### config.mk
export PLATFORM = ihp-sg13g2
export DESIGN_NAME = ram_arbiter
export DESIGN_NICKNAME = d
export VERILOG_FILES = /design/src/rtl/ram_arb_pkg.sv /design/src/rtl/ram_arb_rr.sv /design/src/rtl/ram_arbiter.sv
export SDC_FILE = /design/constraint.sdc
export NUM_CORES = 1
export LEC_CHECK = 0
export BUFFER_PORTS_ARGS = -buffer_cell sg13g2_buf_2
export CAP_MARGIN = 10
export CORE_ASPECT_RATIO = 1.2
export CORE_UTILIZATION = 30
export DETAILED_ROUTE_END_ITERATION = 8
export PLACE_DENSITY = 0.51
export SYNTH_ARGS = -nofsm -noshare
export SYNTH_HDL_FRONTEND = slang
export SYNTH_SLANG_ARGS = --single-unit
### constraint.sdc
create_clock -name clk -period 1.4 [get_ports clk]
set_input_delay 0.14 -clock clk [delete_from_list [all_inputs] [get_ports clk]]
set_output_delay 0.14 -clock clk [all_outputs]
set_load 0.05 [all_outputs]
### src/rtl/ram_arb_pkg.sv
// Shared types for the single-port data RAM arbiter.
// The optional lock feature in the top is enabled by defining RAM_ARB_LOCK_EN.
package ram_arb_pkg;

    typedef enum logic [1:0] {
        IDLE   = 2'd0,
        ACCESS = 2'd1,
        DONE   = 2'd2
    } state_t;

    typedef enum logic {
        OWN_CORE = 1'b0,
        OWN_EXT  = 1'b1
    } owner_t;

    // Wait counter width; WAIT_STATES is limited to 1..15.
    localparam int CNT_W = 4;

endpackage

### src/rtl/ram_arb_rr.sv
// Two-way round-robin picker: a lone requester wins outright; on a tie the
// requester that did not own the RAM last time wins.
module ram_arb_rr
    import ram_arb_pkg::*;
(
    input  logic [1:0] req,
    input  owner_t     last_owner,
    output owner_t     gnt_owner,
    output logic       gnt_vld
);

    always_comb begin
        gnt_vld   = |req;
        gnt_owner = OWN_CORE;
        case (req)
            2'b10:   gnt_owner = OWN_EXT;
            2'b11:   gnt_owner = (last_owner == OWN_CORE) ? OWN_EXT : OWN_CORE;
            default: gnt_owner = OWN_CORE;
        endcase
    end

endmodule

### src/rtl/ram_arbiter.sv
// Arbitrates the single-port data RAM between the core and an external port.
// Define RAM_ARB_LOCK_EN to add c_lock, which holds the RAM for the core across accesses.
module ram_arbiter
    import ram_arb_pkg::*;
#(
    parameter int ADDR_W      = 8,
    parameter int DATA_W      = 8,
    parameter int WAIT_STATES = 1
) (
    input  logic              clk,
    input  logic              rst,
    input  logic              c_req,
    input  logic              c_wr,
    input  logic [ADDR_W-1:0] c_addr,
    input  logic [DATA_W-1:0] c_wdata,
`ifdef RAM_ARB_LOCK_EN
    input  logic              c_lock,
`endif
    output logic              c_gnt,
    output logic              c_done,
    output logic [DATA_W-1:0] c_rdata,
    input  logic              e_req,
    input  logic              e_wr,
    input  logic [ADDR_W-1:0] e_addr,
    input  logic [DATA_W-1:0] e_wdata,
    output logic              e_gnt,
    output logic              e_done,
    output logic [DATA_W-1:0] e_rdata,
    output logic              ram_cs,
    output logic              ram_rd,
    output logic              ram_wr,
    output logic [ADDR_W-1:0] ram_addr,
    output logic [DATA_W-1:0] ram_wdata,
    input  logic [DATA_W-1:0] ram_rdata,
    output logic              busy
);

    state_t            state;
    owner_t            owner_q;
    owner_t            last_owner;
    logic              wr_q;
    logic [CNT_W-1:0]  cnt;
    logic [1:0]        arb_req;
    owner_t            pick_owner;
    logic              pick_vld;
    logic              sel_wr;
    logic [ADDR_W-1:0] sel_addr;
    logic [DATA_W-1:0] sel_wdata;

`ifdef RAM_ARB_LOCK_EN
    logic lock_q;
    // A locked core keeps the external side out of arbitration entirely.
    assign arb_req = {e_req & ~lock_q, c_req};
`else
    assign arb_req = {e_req, c_req};
`endif

    ram_arb_rr u_rr (
        .req        (arb_req),
        .last_owner (last_owner),
        .gnt_owner  (pick_owner),
        .gnt_vld    (pick_vld)
    );

    assign sel_wr    = (pick_owner == OWN_CORE) ? c_wr    : e_wr;
    assign sel_addr  = (pick_owner == OWN_CORE) ? c_addr  : e_addr;
    assign sel_wdata = (pick_owner == OWN_CORE) ? c_wdata : e_wdata;

    // The ram_addr/ram_wdata registers double as the latched operands.
    always_ff @(posedge clk) begin
        if (rst) begin
            state      <= IDLE;
            owner_q    <= OWN_CORE;
            last_owner <= OWN_EXT;
            wr_q       <= 1'b0;
            cnt        <= '0;
            c_gnt      <= 1'b0;
            c_done     <= 1'b0;
            c_rdata    <= '0;
            e_gnt      <= 1'b0;
            e_done     <= 1'b0;
            e_rdata    <= '0;
            ram_cs     <= 1'b0;
            ram_rd     <= 1'b0;
            ram_wr     <= 1'b0;
            ram_addr   <= '0;
            ram_wdata  <= '0;
            busy       <= 1'b0;
`ifdef RAM_ARB_LOCK_EN
            lock_q     <= 1'b0;
`endif
        end else begin
            c_gnt  <= 1'b0;
            e_gnt  <= 1'b0;
            c_done <= 1'b0;
            e_done <= 1'b0;
            case (state)
                IDLE: begin
                    if (pick_vld) begin
                        state     <= ACCESS;
                        owner_q   <= pick_owner;
                        wr_q      <= sel_wr;
                        cnt       <= CNT_W'(WAIT_STATES - 1);
                        c_gnt     <= (pick_owner == OWN_CORE);
                        e_gnt     <= (pick_owner == OWN_EXT);
                        ram_cs    <= 1'b1;
                        ram_rd    <= ~sel_wr;
                        ram_wr    <= sel_wr;
                        ram_addr  <= sel_addr;
                        ram_wdata <= sel_wdata;
                        busy      <= 1'b1;
                    end
                end
                ACCESS: begin
                    if (cnt == '0) begin
                        state     <= DONE;
                        ram_cs    <= 1'b0;
                        ram_rd    <= 1'b0;
                        ram_wr    <= 1'b0;
                        ram_addr  <= '0;
                        ram_wdata <= '0;
                        last_owner <= owner_q;
                        if (owner_q == OWN_CORE) begin
                            c_done <= 1'b1;
                            if (!wr_q) c_rdata <= ram_rdata;
`ifdef RAM_ARB_LOCK_EN
                            lock_q <= c_lock;
`endif
                        end else begin
                            e_done <= 1'b1;
                            if (!wr_q) e_rdata <= ram_rdata;
                        end
                    end else begin
                        cnt <= cnt - CNT_W'(1);
                    end
                end
                DONE: begin
                    // Turnaround cycle: strobes already low, done pulse visible.
                    state <= IDLE;
                    busy  <= 1'b0;
                end
                default: begin
                    state <= IDLE;
                    busy  <= 1'b0;
                end
            endcase
        end
    end

endmodule
==> flow_metrics.env, run 1 <==
export IMPL_die_h_um=165
export IMPL_cp_slowest_cell="buf_1"
export IMPL_max_freq_mhz=907
export IMPL_crit_family="simple AND/OR/NAND/NOR gates"
export IMPL_rsz0062_at_grt="false"
export IMPL_drv_fanout=0
export IMPL_postCtsResizedCells=0
export IMPL_via_count=1986
export IMPL_path_class="flip-flop to flip-flop"
export IMPL_crit_chain="nor3_1, nand4_1, buf_1, mux2_1, and2_1"
export IMPL_design_area_sq_um=5490
export IMPL_root_buffer="buf_4"
export IMPL_cts_clk_slew_worst_paths_ns=0.05
export IMPL_outcome="finished clean"
export IMPL_power_frac_clock=0.189
export IMPL_clkSinkCount=49
export IMPL_n_antenna_cell=0
export IMPL_htree_levels=3
export IMPL_tritoncts_num_buffers=9
export IMPL_io_buffers=85
export IMPL_seqPwrFrac=0.665
export IMPL_synth_cells=230
export IMPL_critPathCaptureType="flip-flop"
export IMPL_clockBufferDepth=2
export IMPL_synth_top_cell_by_area="dfrbpq_1"
export IMPL_ir_worst_vdd_mv=6.62
export IMPL_setup_viol=0
export IMPL_wl_metal3_mm=4.08
export IMPL_place_gp_congestion=0.548
export IMPL_dpl_hpwl_mm=7.38
export IMPL_placed_area_sq_um=5330
export IMPL_power_mw=3.05
export IMPL_hold_path_class="input port to flip-flop"
export IMPL_grt_pass1_vias=2072
export IMPL_wl_metal4_um=78
export IMPL_p_per_area_nw_per_um2=555
export IMPL_grt_start_max_net_pins=9
export IMPL_grt_usage=0.0540
export IMPL_cap_viol_max_count=0
export IMPL_floorplan_die_area_sq_um=23600
export IMPL_tns_ns=0
export IMPL_grt_pass1_wl_mm=13.7
export IMPL_viasPerCell=5.13
export IMPL_relSlewSlack=0.898
export IMPL_cp_max_fo=8
export IMPL_switching_share=0.211
export IMPL_holdWs_ns=0.0771
export IMPL_drive_above_1_share=0.251
export IMPL_yosys_register_bits=49
export IMPL_overflow=0
export IMPL_fin_nets=428
export IMPL_antenna_found_initial=0
export IMPL_finalClockSkew_ns=0.00667
export IMPL_wl_mm=9.11
export IMPL_syn_area_per_cell_sq_um=18.3
export IMPL_fp_dieW_um=143
export IMPL_worst_pin_slew_ns=0.257
export IMPL_p_leak_nw=514
export IMPL_highest_layer="Metal4"
export IMPL_io_pins=86
export IMPL_ant_nets=0
export IMPL_hold_violations=0
export IMPL_firstDrtPassIters=4
export IMPL_drt_first_iter_violations=72
export IMPL_p_sw_uw=643
export IMPL_drc=0
export IMPL_coreArea_sq_um=13400
export IMPL_wl_per_cell_um=23.6
export IMPL_finalNonFillerCells=387
export IMPL_p_comb_frac=0.146
export IMPL_tap_cell_count=0
export IMPL_synth_area_top_cells="dfrbpq_1 (57%), nand3_1 (9.1%), a21oi_1 (7.1%), a21o_1 (5.1%), mux2_1 (3.4%)"
export IMPL_mostFrequentLayoutCell="buf_2"
export IMPL_worst_path_buf_inv=1
export IMPL_ys_seq_area_frac=0.570
export IMPL_wl_metal2_mm=4.96
export IMPL_yosysTopAreaCellShare=0.570
export IMPL_cts_tree="built"
export IMPL_drv_slew=0
export IMPL_p_int_mw=2.40
export IMPL_syn_to_final_growth_pct=30.5
export IMPL_fillers=855
export IMPL_start_kind="flip-flop"
export IMPL_ys_warn_count=1
export IMPL_row_count=33
export IMPL_syn_area_sq_um=4210
export IMPL_placed_cells=371
export IMPL_cts_setup_buffers=0
export IMPL_worstPathRequired_ns=1.53
export IMPL_cp_arrival_ns=1.23
export IMPL_cpPeakStageDelay_ns=0.22
export IMPL_period_needed_ns=1.10
export IMPL_start_util=0.314
export IMPL_cts_hold_buf=0
export IMPL_yosys_cell_types_count=27
export IMPL_insertion_delay_ns=0.24
export IMPL_finalCritPeriodShare=0.787
export IMPL_mostFrequentLayoutCells="buf_2 (85), dfrbpq_1 (49), tiehi (49)"
cells by family (layout without fill, tap and decap cells):
group           count (synthesis)  in the layout  share of synthesized area
simple gates                   97             97                      0.211
flops                          49             49                      0.570
mux                             8              8                     0.0345
compound gates                 53             53                      0.130
other cells                     1             49                    0.00172
buf+inv                        22            131                     0.0526
metal layers:
metal | vias up | global-route usage
Metal4 | 0 | 0
Metal3 | 25 | 0.0871
Metal1 | 1104 | -
Metal2 | 857 | 0.134
Metal5 | - | 0
area by class of cell:
cell class                 count  area, sq um  share of cell area
sequential                    49         2400               0.437
clock buffer                   9          131              0.0238
inverter                       4         21.8             0.00396
tie                           49          356              0.0647
timing repair buffer         111          967               0.176
clock inverter                 7         38.1             0.00694
multi-input combinational    158         1580               0.288
power groups by stage:
| stage | sequential, mW | clock (mW) | combinational, mW |
|---|---|---|---|
| floorplan | 2.17 | 0 | 0.182 |
| global placement | 2.05 | 0 | 0.450 |
| detailed placement | 2.05 | 0 | 0.450 |
| finish | 2.03 | 0.577 | 0.445 |
| CTS | 2.03 | 0.603 | 0.451 |
| global route | 2.03 | 0.655 | 0.487 |
sequential cells by signal, indices dropped and copies added, names as in the netlist, 2 cells and up:
register,count
ram_wdata,8
ram_addr,8
state,2
cnt,4
c_rdata,8
e_rdata,8
Yosys cell counts, drive strengths merged:
master / instances
nand2b: 12
tiehi: 1
and4: 3
mux2: 8
inv: 4
buf: 18
o21ai: 2
nand2: 16
and3: 1
nor2: 4
or3: 3
a221oi: 1
and2: 8
dfrbpq: 49
or2: 1
nor3: 4
nand4: 1
nand3: 42
nor2b: 1
nand3b: 1
a21oi: 33
a21o: 17
stage by stage:
step,util,setup WS (ns)
final,0.410,0.298
after global routing,0.410,0.150
after CTS,0.410,0.278
after detailed placement,0.397,0.292
after global placement,0.397,0.298
after floorplan,-,0.361
worst paths after layout:
kind,cells after the start,slack (ns),endpoint,start
setup / recovery,5,0.30,e_rdata[2],cnt[2]
hold / removal,2,0.08,cnt[1],rst
setup reg to reg,5,0.30,e_rdata[2],cnt[2]
hold reg to reg,2,0.31,ram_cs,ram_cs
Power figures use the tool's default switching activity.
==> run 2, diff against run 1 <==
--- a/config.mk
+++ b/config.mk
@@ -5,12 +5,13 @@
 export SDC_FILE = /design/constraint.sdc
 export NUM_CORES = 1
 export LEC_CHECK = 0
+export ABC_AREA = 1
 export BUFFER_PORTS_ARGS = -buffer_cell sg13g2_buf_2
 export CAP_MARGIN = 10
 export CORE_ASPECT_RATIO = 1.2
 export CORE_UTILIZATION = 30
 export DETAILED_ROUTE_END_ITERATION = 8
-export PLACE_DENSITY = 0.51
+export PLACE_DENSITY = 0.53
 export SYNTH_ARGS = -nofsm -noshare
 export SYNTH_HDL_FRONTEND = slang
 export SYNTH_SLANG_ARGS = --single-unit
==> constraint.sdc (replaced) <==
create_clock -name clk -period 1 [get_ports clk]
set_input_delay 0.1 -clock clk [delete_from_list [all_inputs] [get_ports clk]]
set_output_delay 0.1 -clock clk [all_outputs]
set_load 0.05 [all_outputs]
==> run 2 against run 1 <==
Net effect: combinational power up 83%; global-route usage up 0.073 points; routed wire length up 0.55%; register-to-register slack worse by 0.28 ns; cell area up 9.8%; via count up 9.6%; setup slack worse by 0.28 ns; largest power group unchanged; sequential power up 41%; die area up 0.93%; synthesized cell count up 21%; largest cell class unchanged; power up 47%; clock-buffer cell count unchanged.
==> flow_metrics.env, run 2 <==
export IMPL_tns_ns=0
export IMPL_start_kind="flip-flop"
export IMPL_synth_area_top_cells="dfrbpq_1 (56%), a21oi_1 (8.3%), nand2_1 (7.8%), inv_1 (4.6%), nand3_1 (4.5%)"
export IMPL_ir_worst_vdd_mv=12.1
export IMPL_grt_pass1_vias=2378
export IMPL_rsz0062_at_grt="true"
export IMPL_cp_max_fo=8
export IMPL_die_h_um=166
export IMPL_holdWs_ns=0.0332
export IMPL_syn_to_final_growth_pct=41.6
export IMPL_setup_viol=0
export IMPL_yosys_cell_types_count=18
export IMPL_overflow=0
export IMPL_tritoncts_num_buffers=9
export IMPL_hold_path_class="input port to flip-flop"
export IMPL_cts_tree="built"
export IMPL_grt_pass1_wl_mm=14.2
export IMPL_drv_fanout=0
export IMPL_dpl_hpwl_mm=7.43
export IMPL_finalCritPeriodShare=0.981
export IMPL_finalNonFillerCells=458
export IMPL_wl_mm=9.16
export IMPL_relSlewSlack=0.907
export IMPL_yosys_register_bits=49
export IMPL_placed_area_sq_um=5650
export IMPL_viasPerCell=4.75
export IMPL_placed_cells=438
export IMPL_worstPathRequired_ns=1.12
export IMPL_coreArea_sq_um=13900
export IMPL_reg2reg_slack_ns=0.02
export IMPL_setup_ws_ns=0.0187
export IMPL_drt_first_iter_violations=117
export IMPL_grt_usage=0.0548
export IMPL_fp_dieW_um=144
export IMPL_ant_nets=0
export IMPL_ys_warn_count=1
export IMPL_wl_per_cell_um=20.0
export IMPL_yosysTopAreaCellShare=0.563
export IMPL_floorplan_die_area_sq_um=23800
export IMPL_syn_area_sq_um=4260
export IMPL_p_leak_nw=518
export IMPL_firstDrtPassIters=4
export IMPL_worst_pin_slew_ns=0.233
export IMPL_wl_metal3_mm=4.60
export IMPL_via_count=2177
export IMPL_drc=0
export IMPL_path_class="flip-flop to flip-flop"
export IMPL_place_gp_congestion=0.540
export IMPL_period_needed_ns=0.981
export IMPL_highest_layer="Metal4"
export IMPL_fin_util=0.433
export IMPL_cts_clk_slew_worst_paths_ns=0.05
export IMPL_syn_area_per_cell_sq_um=15.3
export IMPL_hold_violations=0
export IMPL_mostFrequentLayoutCell="buf_2"
export IMPL_io_pins=86
export IMPL_synth_cells=279
export IMPL_io_buffers=85
export IMPL_critPathCaptureType="flip-flop"
export IMPL_htree_levels=3
export IMPL_drv_slew=0
export IMPL_synth_common_cells="dfrbpq_1 (49), nand2_1 (46), a21oi_1 (39)"
export IMPL_cap_viol_max_count=0
export IMPL_fin_nets=499
export IMPL_design_area_sq_um=6030
export IMPL_tap_cell_count=0
export IMPL_power_mw=4.48
export IMPL_ys_seq_area_frac=0.563
export IMPL_outcome="finished clean"
export IMPL_insertion_delay_ns=0.24
export IMPL_wl_metal2_mm=4.46
export IMPL_clkSinkCount=49
export IMPL_grt_start_max_net_pins=9
export IMPL_clockBufferDepth=2
export IMPL_dpl_worst_slack_ns=-0.0524
export IMPL_synth_most_common_cell="dfrbpq_1"
export IMPL_n_antenna_cell=0
export IMPL_max_freq_mhz=1020
export IMPL_antenna_found_initial=0
export IMPL_cp_arrival_ns=1.10
export IMPL_start_util=0.306
export IMPL_drive_above_1_share=0.323
export IMPL_mostFrequentLayoutCells="buf_2 (92), tiehi (49), dfrbpq_1 (47)"
export IMPL_synth_top_cell_by_area="dfrbpq_1"
export IMPL_root_buffer="buf_4"
export IMPL_synth_ff_type="dfrbpq_1"
export IMPL_wl_metal4_um=107
export IMPL_p_per_area_nw_per_um2=743
export IMPL_row_count=34
export IMPL_finalClockSkew_ns=0.00503
run 2: area by class of cell:
cell class	count	area, sq um
clock buffer	9	131
clock inverter	7	38.1
fill	905	7910
inverter	36	201
multi-input combinational	180	1680
sequential	49	2400
tie	49	356
timing repair buffer	128	1220
run 2: path summary, 6_finish.rpt:
kind	startpoint	end	depth (start not counted)
hold reg to reg	last_owner	last_owner	2
setup / recovery	cnt[0]	ram_wdata[7]	8
hold / removal	rst	ram_wdata[5]	2
setup reg to reg	cnt[0]	ram_wdata[7]	8
run 2: logic make-up (layout without fill, tap and decap cells):
logic type | Yosys count | in the layout | share of synthesized area
simple gates | 118 | 118 | 0.232
buf+inv | 49 | 180 | 0.0686
xor+xnor | 2 | 2 | 0.00681
compound gates | 60 | 60 | 0.128
other cells | 1 | 49 | 0.00170
flops | 49 | 49 | 0.563
run 2: worst max-delay path, stage by stage, from the launching register on:
cell      delay (ns)
dfrbpq_2        0.19
nor2_2          0.06
nand3_1         0.11
buf_2           0.11
nor2_2          0.09
nor2_2          0.10
buf_8           0.11
nand2_1         0.04
a21oi_1         0.06
run 2: repair_timing:
item | 4_1_cts | 5_1_grt
gates resized for setup | 1 | 38
hold buffers | 0 | 0
endpoints found under the hold margin | 0 | 0
pin swaps | 0 | 9
setup buffers | 2 | 2
setup endpoints to repair | 34 | 39
run 2: metal layers:
metal | GRT usage | vias to the layer above
Metal1 | - | 1233
Metal2 | 0.123 | 925
Metal3 | 0.0972 | 19
Metal4 | 0.00136 | 0
Metal5 | 0 | -
run 2: power by group:
group | switching, mW | total (mW) | internal [mW]
Combinational | 0.501 | 0.815 | 0.314
Sequential | 0.0477 | 2.86 | 2.81
Clock | 0.456 | 0.810 | 0.353
==> run 3, diff against run 2 <==
==> constraint.sdc (replaced) <==
create_clock -name clk -period 1 [get_ports clk]
set_input_delay 0 -clock clk [delete_from_list [all_inputs] [get_ports clk]]
set_output_delay 0 -clock clk [all_outputs]
set_load 0.05 [all_outputs]
==> run 3 against run 2 <==
Net effect: the flow now finishes with violations (negative setup slack); clock skew about the same; power decreased by 0.79%; hold slack lost 0.019 ns; register-to-register slack got worse by 0.04 ns; sequential power barely moved; combinational power fell by 1%; sequential cell count is the same; global-route usage is 0.086 points lower; first-iteration DRC count down 33%; cell count rose by 1.5%; maximum frequency decreased by 4.0%; core utilization increased by 0.51 points.
==> flow_metrics.env, run 3 (same netlist as run 2, synthesis figures left out) <==
export IMPL_root_buffer="buf_4"
export IMPL_grt_busiest_layer="Metal2"
export IMPL_fin_nets=506
export IMPL_period_needed_ns=1.02
export IMPL_wl_per_cell_um=19.7
export IMPL_mostFrequentLayoutCells="buf_2 (87), tiehi (49), dfrbpq_1 (47)"
export IMPL_insertion_delay_ns=0.23
export IMPL_mostFrequentLayoutCell="buf_2"
export IMPL_drc=0
export IMPL_io_pins=86
export IMPL_cap_viol_max_count=0
export IMPL_n_antenna_cell=0
export IMPL_dpl_worst_slack_ns=-0.0378
export IMPL_antenna_found_initial=0
export IMPL_die_h_um=166
export IMPL_ir_worst_vdd_mv=11.9
export IMPL_grt_use_metal2=0.126
export IMPL_hold_path_class="input port to flip-flop"
export IMPL_cp_arrival_ns=1.14
export IMPL_metal4_usage=0
export IMPL_setup_ws_ns=-0.0222
export IMPL_design_area_sq_um=6100
export IMPL_use_metal3=0.0928
export IMPL_tritoncts_num_buffers=9
export IMPL_holdWs_ns=0.0141
export IMPL_coreArea_sq_um=13900
export IMPL_path_class="flip-flop to flip-flop"
export IMPL_critPathCaptureType="flip-flop"
export IMPL_io_buffers=85
export IMPL_multiInputGateArea_sq_um=1590
export IMPL_start_kind="flip-flop"
export IMPL_grt_start_max_net_pins=9
export IMPL_hold_violations=0
export IMPL_worst_pin_slew_ns=0.169
export IMPL_setup_viol=15
export IMPL_htree_levels=3
export IMPL_finalNonFillerCells=465
export IMPL_power_mw=4.45
export IMPL_grt_usage=0.0539
export IMPL_worstPathRequired_ns=1.11
export IMPL_cts_tree="built"
export IMPL_outcome="complete, but fails checks"
export IMPL_p_leak_nw=521
export IMPL_drt_first_iter_violations=78
export IMPL_cp_max_fo=8
export IMPL_place_gp_congestion=0.548
export IMPL_viasPerCell=4.70
export IMPL_finalCritPeriodShare=1.02
export IMPL_ant_nets=0
export IMPL_syn_to_final_growth_pct=43.2
export IMPL_placed_cells=432
export IMPL_rsz0062_at_grt="true"
export IMPL_drv_fanout=0
export IMPL_failed_checks="negative setup slack"
export IMPL_drv_slew=0
export IMPL_finalClockSkew_ns=0.00540
export IMPL_ff_latch_area_sq_um=2400
export IMPL_p_per_area_nw_per_um2=729
export IMPL_firstDrtPassIters=4
export IMPL_reg2reg_slack_ns=-0.02
export IMPL_placed_area_sq_um=5630
export IMPL_grt_pass1_wl_mm=14.3
export IMPL_max_freq_mhz=978
export IMPL_fp_dieW_um=144
export IMPL_clockBufferDepth=2
export IMPL_drive_above_1_share=0.265
export IMPL_relSlewSlack=0.932
export IMPL_tns_ns=-0.162
export IMPL_via_count=2186
export IMPL_clkSinkCount=49
export IMPL_grt_pass1_vias=2278
export IMPL_wl_mm=9.17
export IMPL_tap_cell_count=0
export IMPL_dpl_hpwl_mm=7.48
export IMPL_cts_clk_slew_worst_paths_ns=0.05
export IMPL_fillers=871
export IMPL_row_count=34
export IMPL_fin_util=0.438
export IMPL_overflow=0
export IMPL_start_util=0.306
export IMPL_floorplan_die_area_sq_um=23800
## run 3: changes by cell type in the layout (fill, tap and decap cells not counted), moves of 5 or more
cell	previous run	this run
nand2_2	16	3
buf_2	92	87
a21oi_2	11	0
dlygate4sd3_1	0	15
nor2b_2	1	7
nor2b_1	15	9
a21oi_1	28	39
nand2_1	32	45
## run 3: report_power, final
part           internal (mW)  switching, mW  total [mW]
combinational          0.320          0.483       0.804
clock                  0.353          0.437       0.790
sequential              2.81         0.0428        2.86
## run 3: metal layers
layer	share of wire	wire length, um
Metal2	0.50	4560
Metal3	0.49	4540
Metal4	0.0072	66
Metal5	0	0
## run 3: cell type report
class | count | share of cell area
inverter | 36 | 0.0324
sequential | 49 | 0.394
multi-input combinational | 180 | 0.261
clock inverter | 7 | 0.00624
timing repair buffer | 135 | 0.227
clock buffer | 9 | 0.0214
tie | 49 | 0.0583
## run 3: final timing paths
kind | startpoint | to | cells past startpoint
min | c_addr[0] | ram_addr[0] | 3
max reg2reg | cnt[0] | c_rdata[5] | 7
min reg2reg | cnt[3] | cnt[3] | 2
max | cnt[0] | c_rdata[5] | 7
## run 3: critical path: stages, from the launching register on
cell	delay [ns]
dfrbpq_2	0.19
nor2_2	0.06
nand3_1	0.13
nor3_2	0.12
buf_8	0.11
nand2_2	0.11
nand2b_1	0.07
nor2b_2	0.10
## run 3: repair_timing
action                     CTS  global route
pin swaps                    0             0
resized for setup            1            11
hold endpoints to repair    14             0
hold buffers                15             0
setup buffers                2             0
setup endpoints to repair   17            39
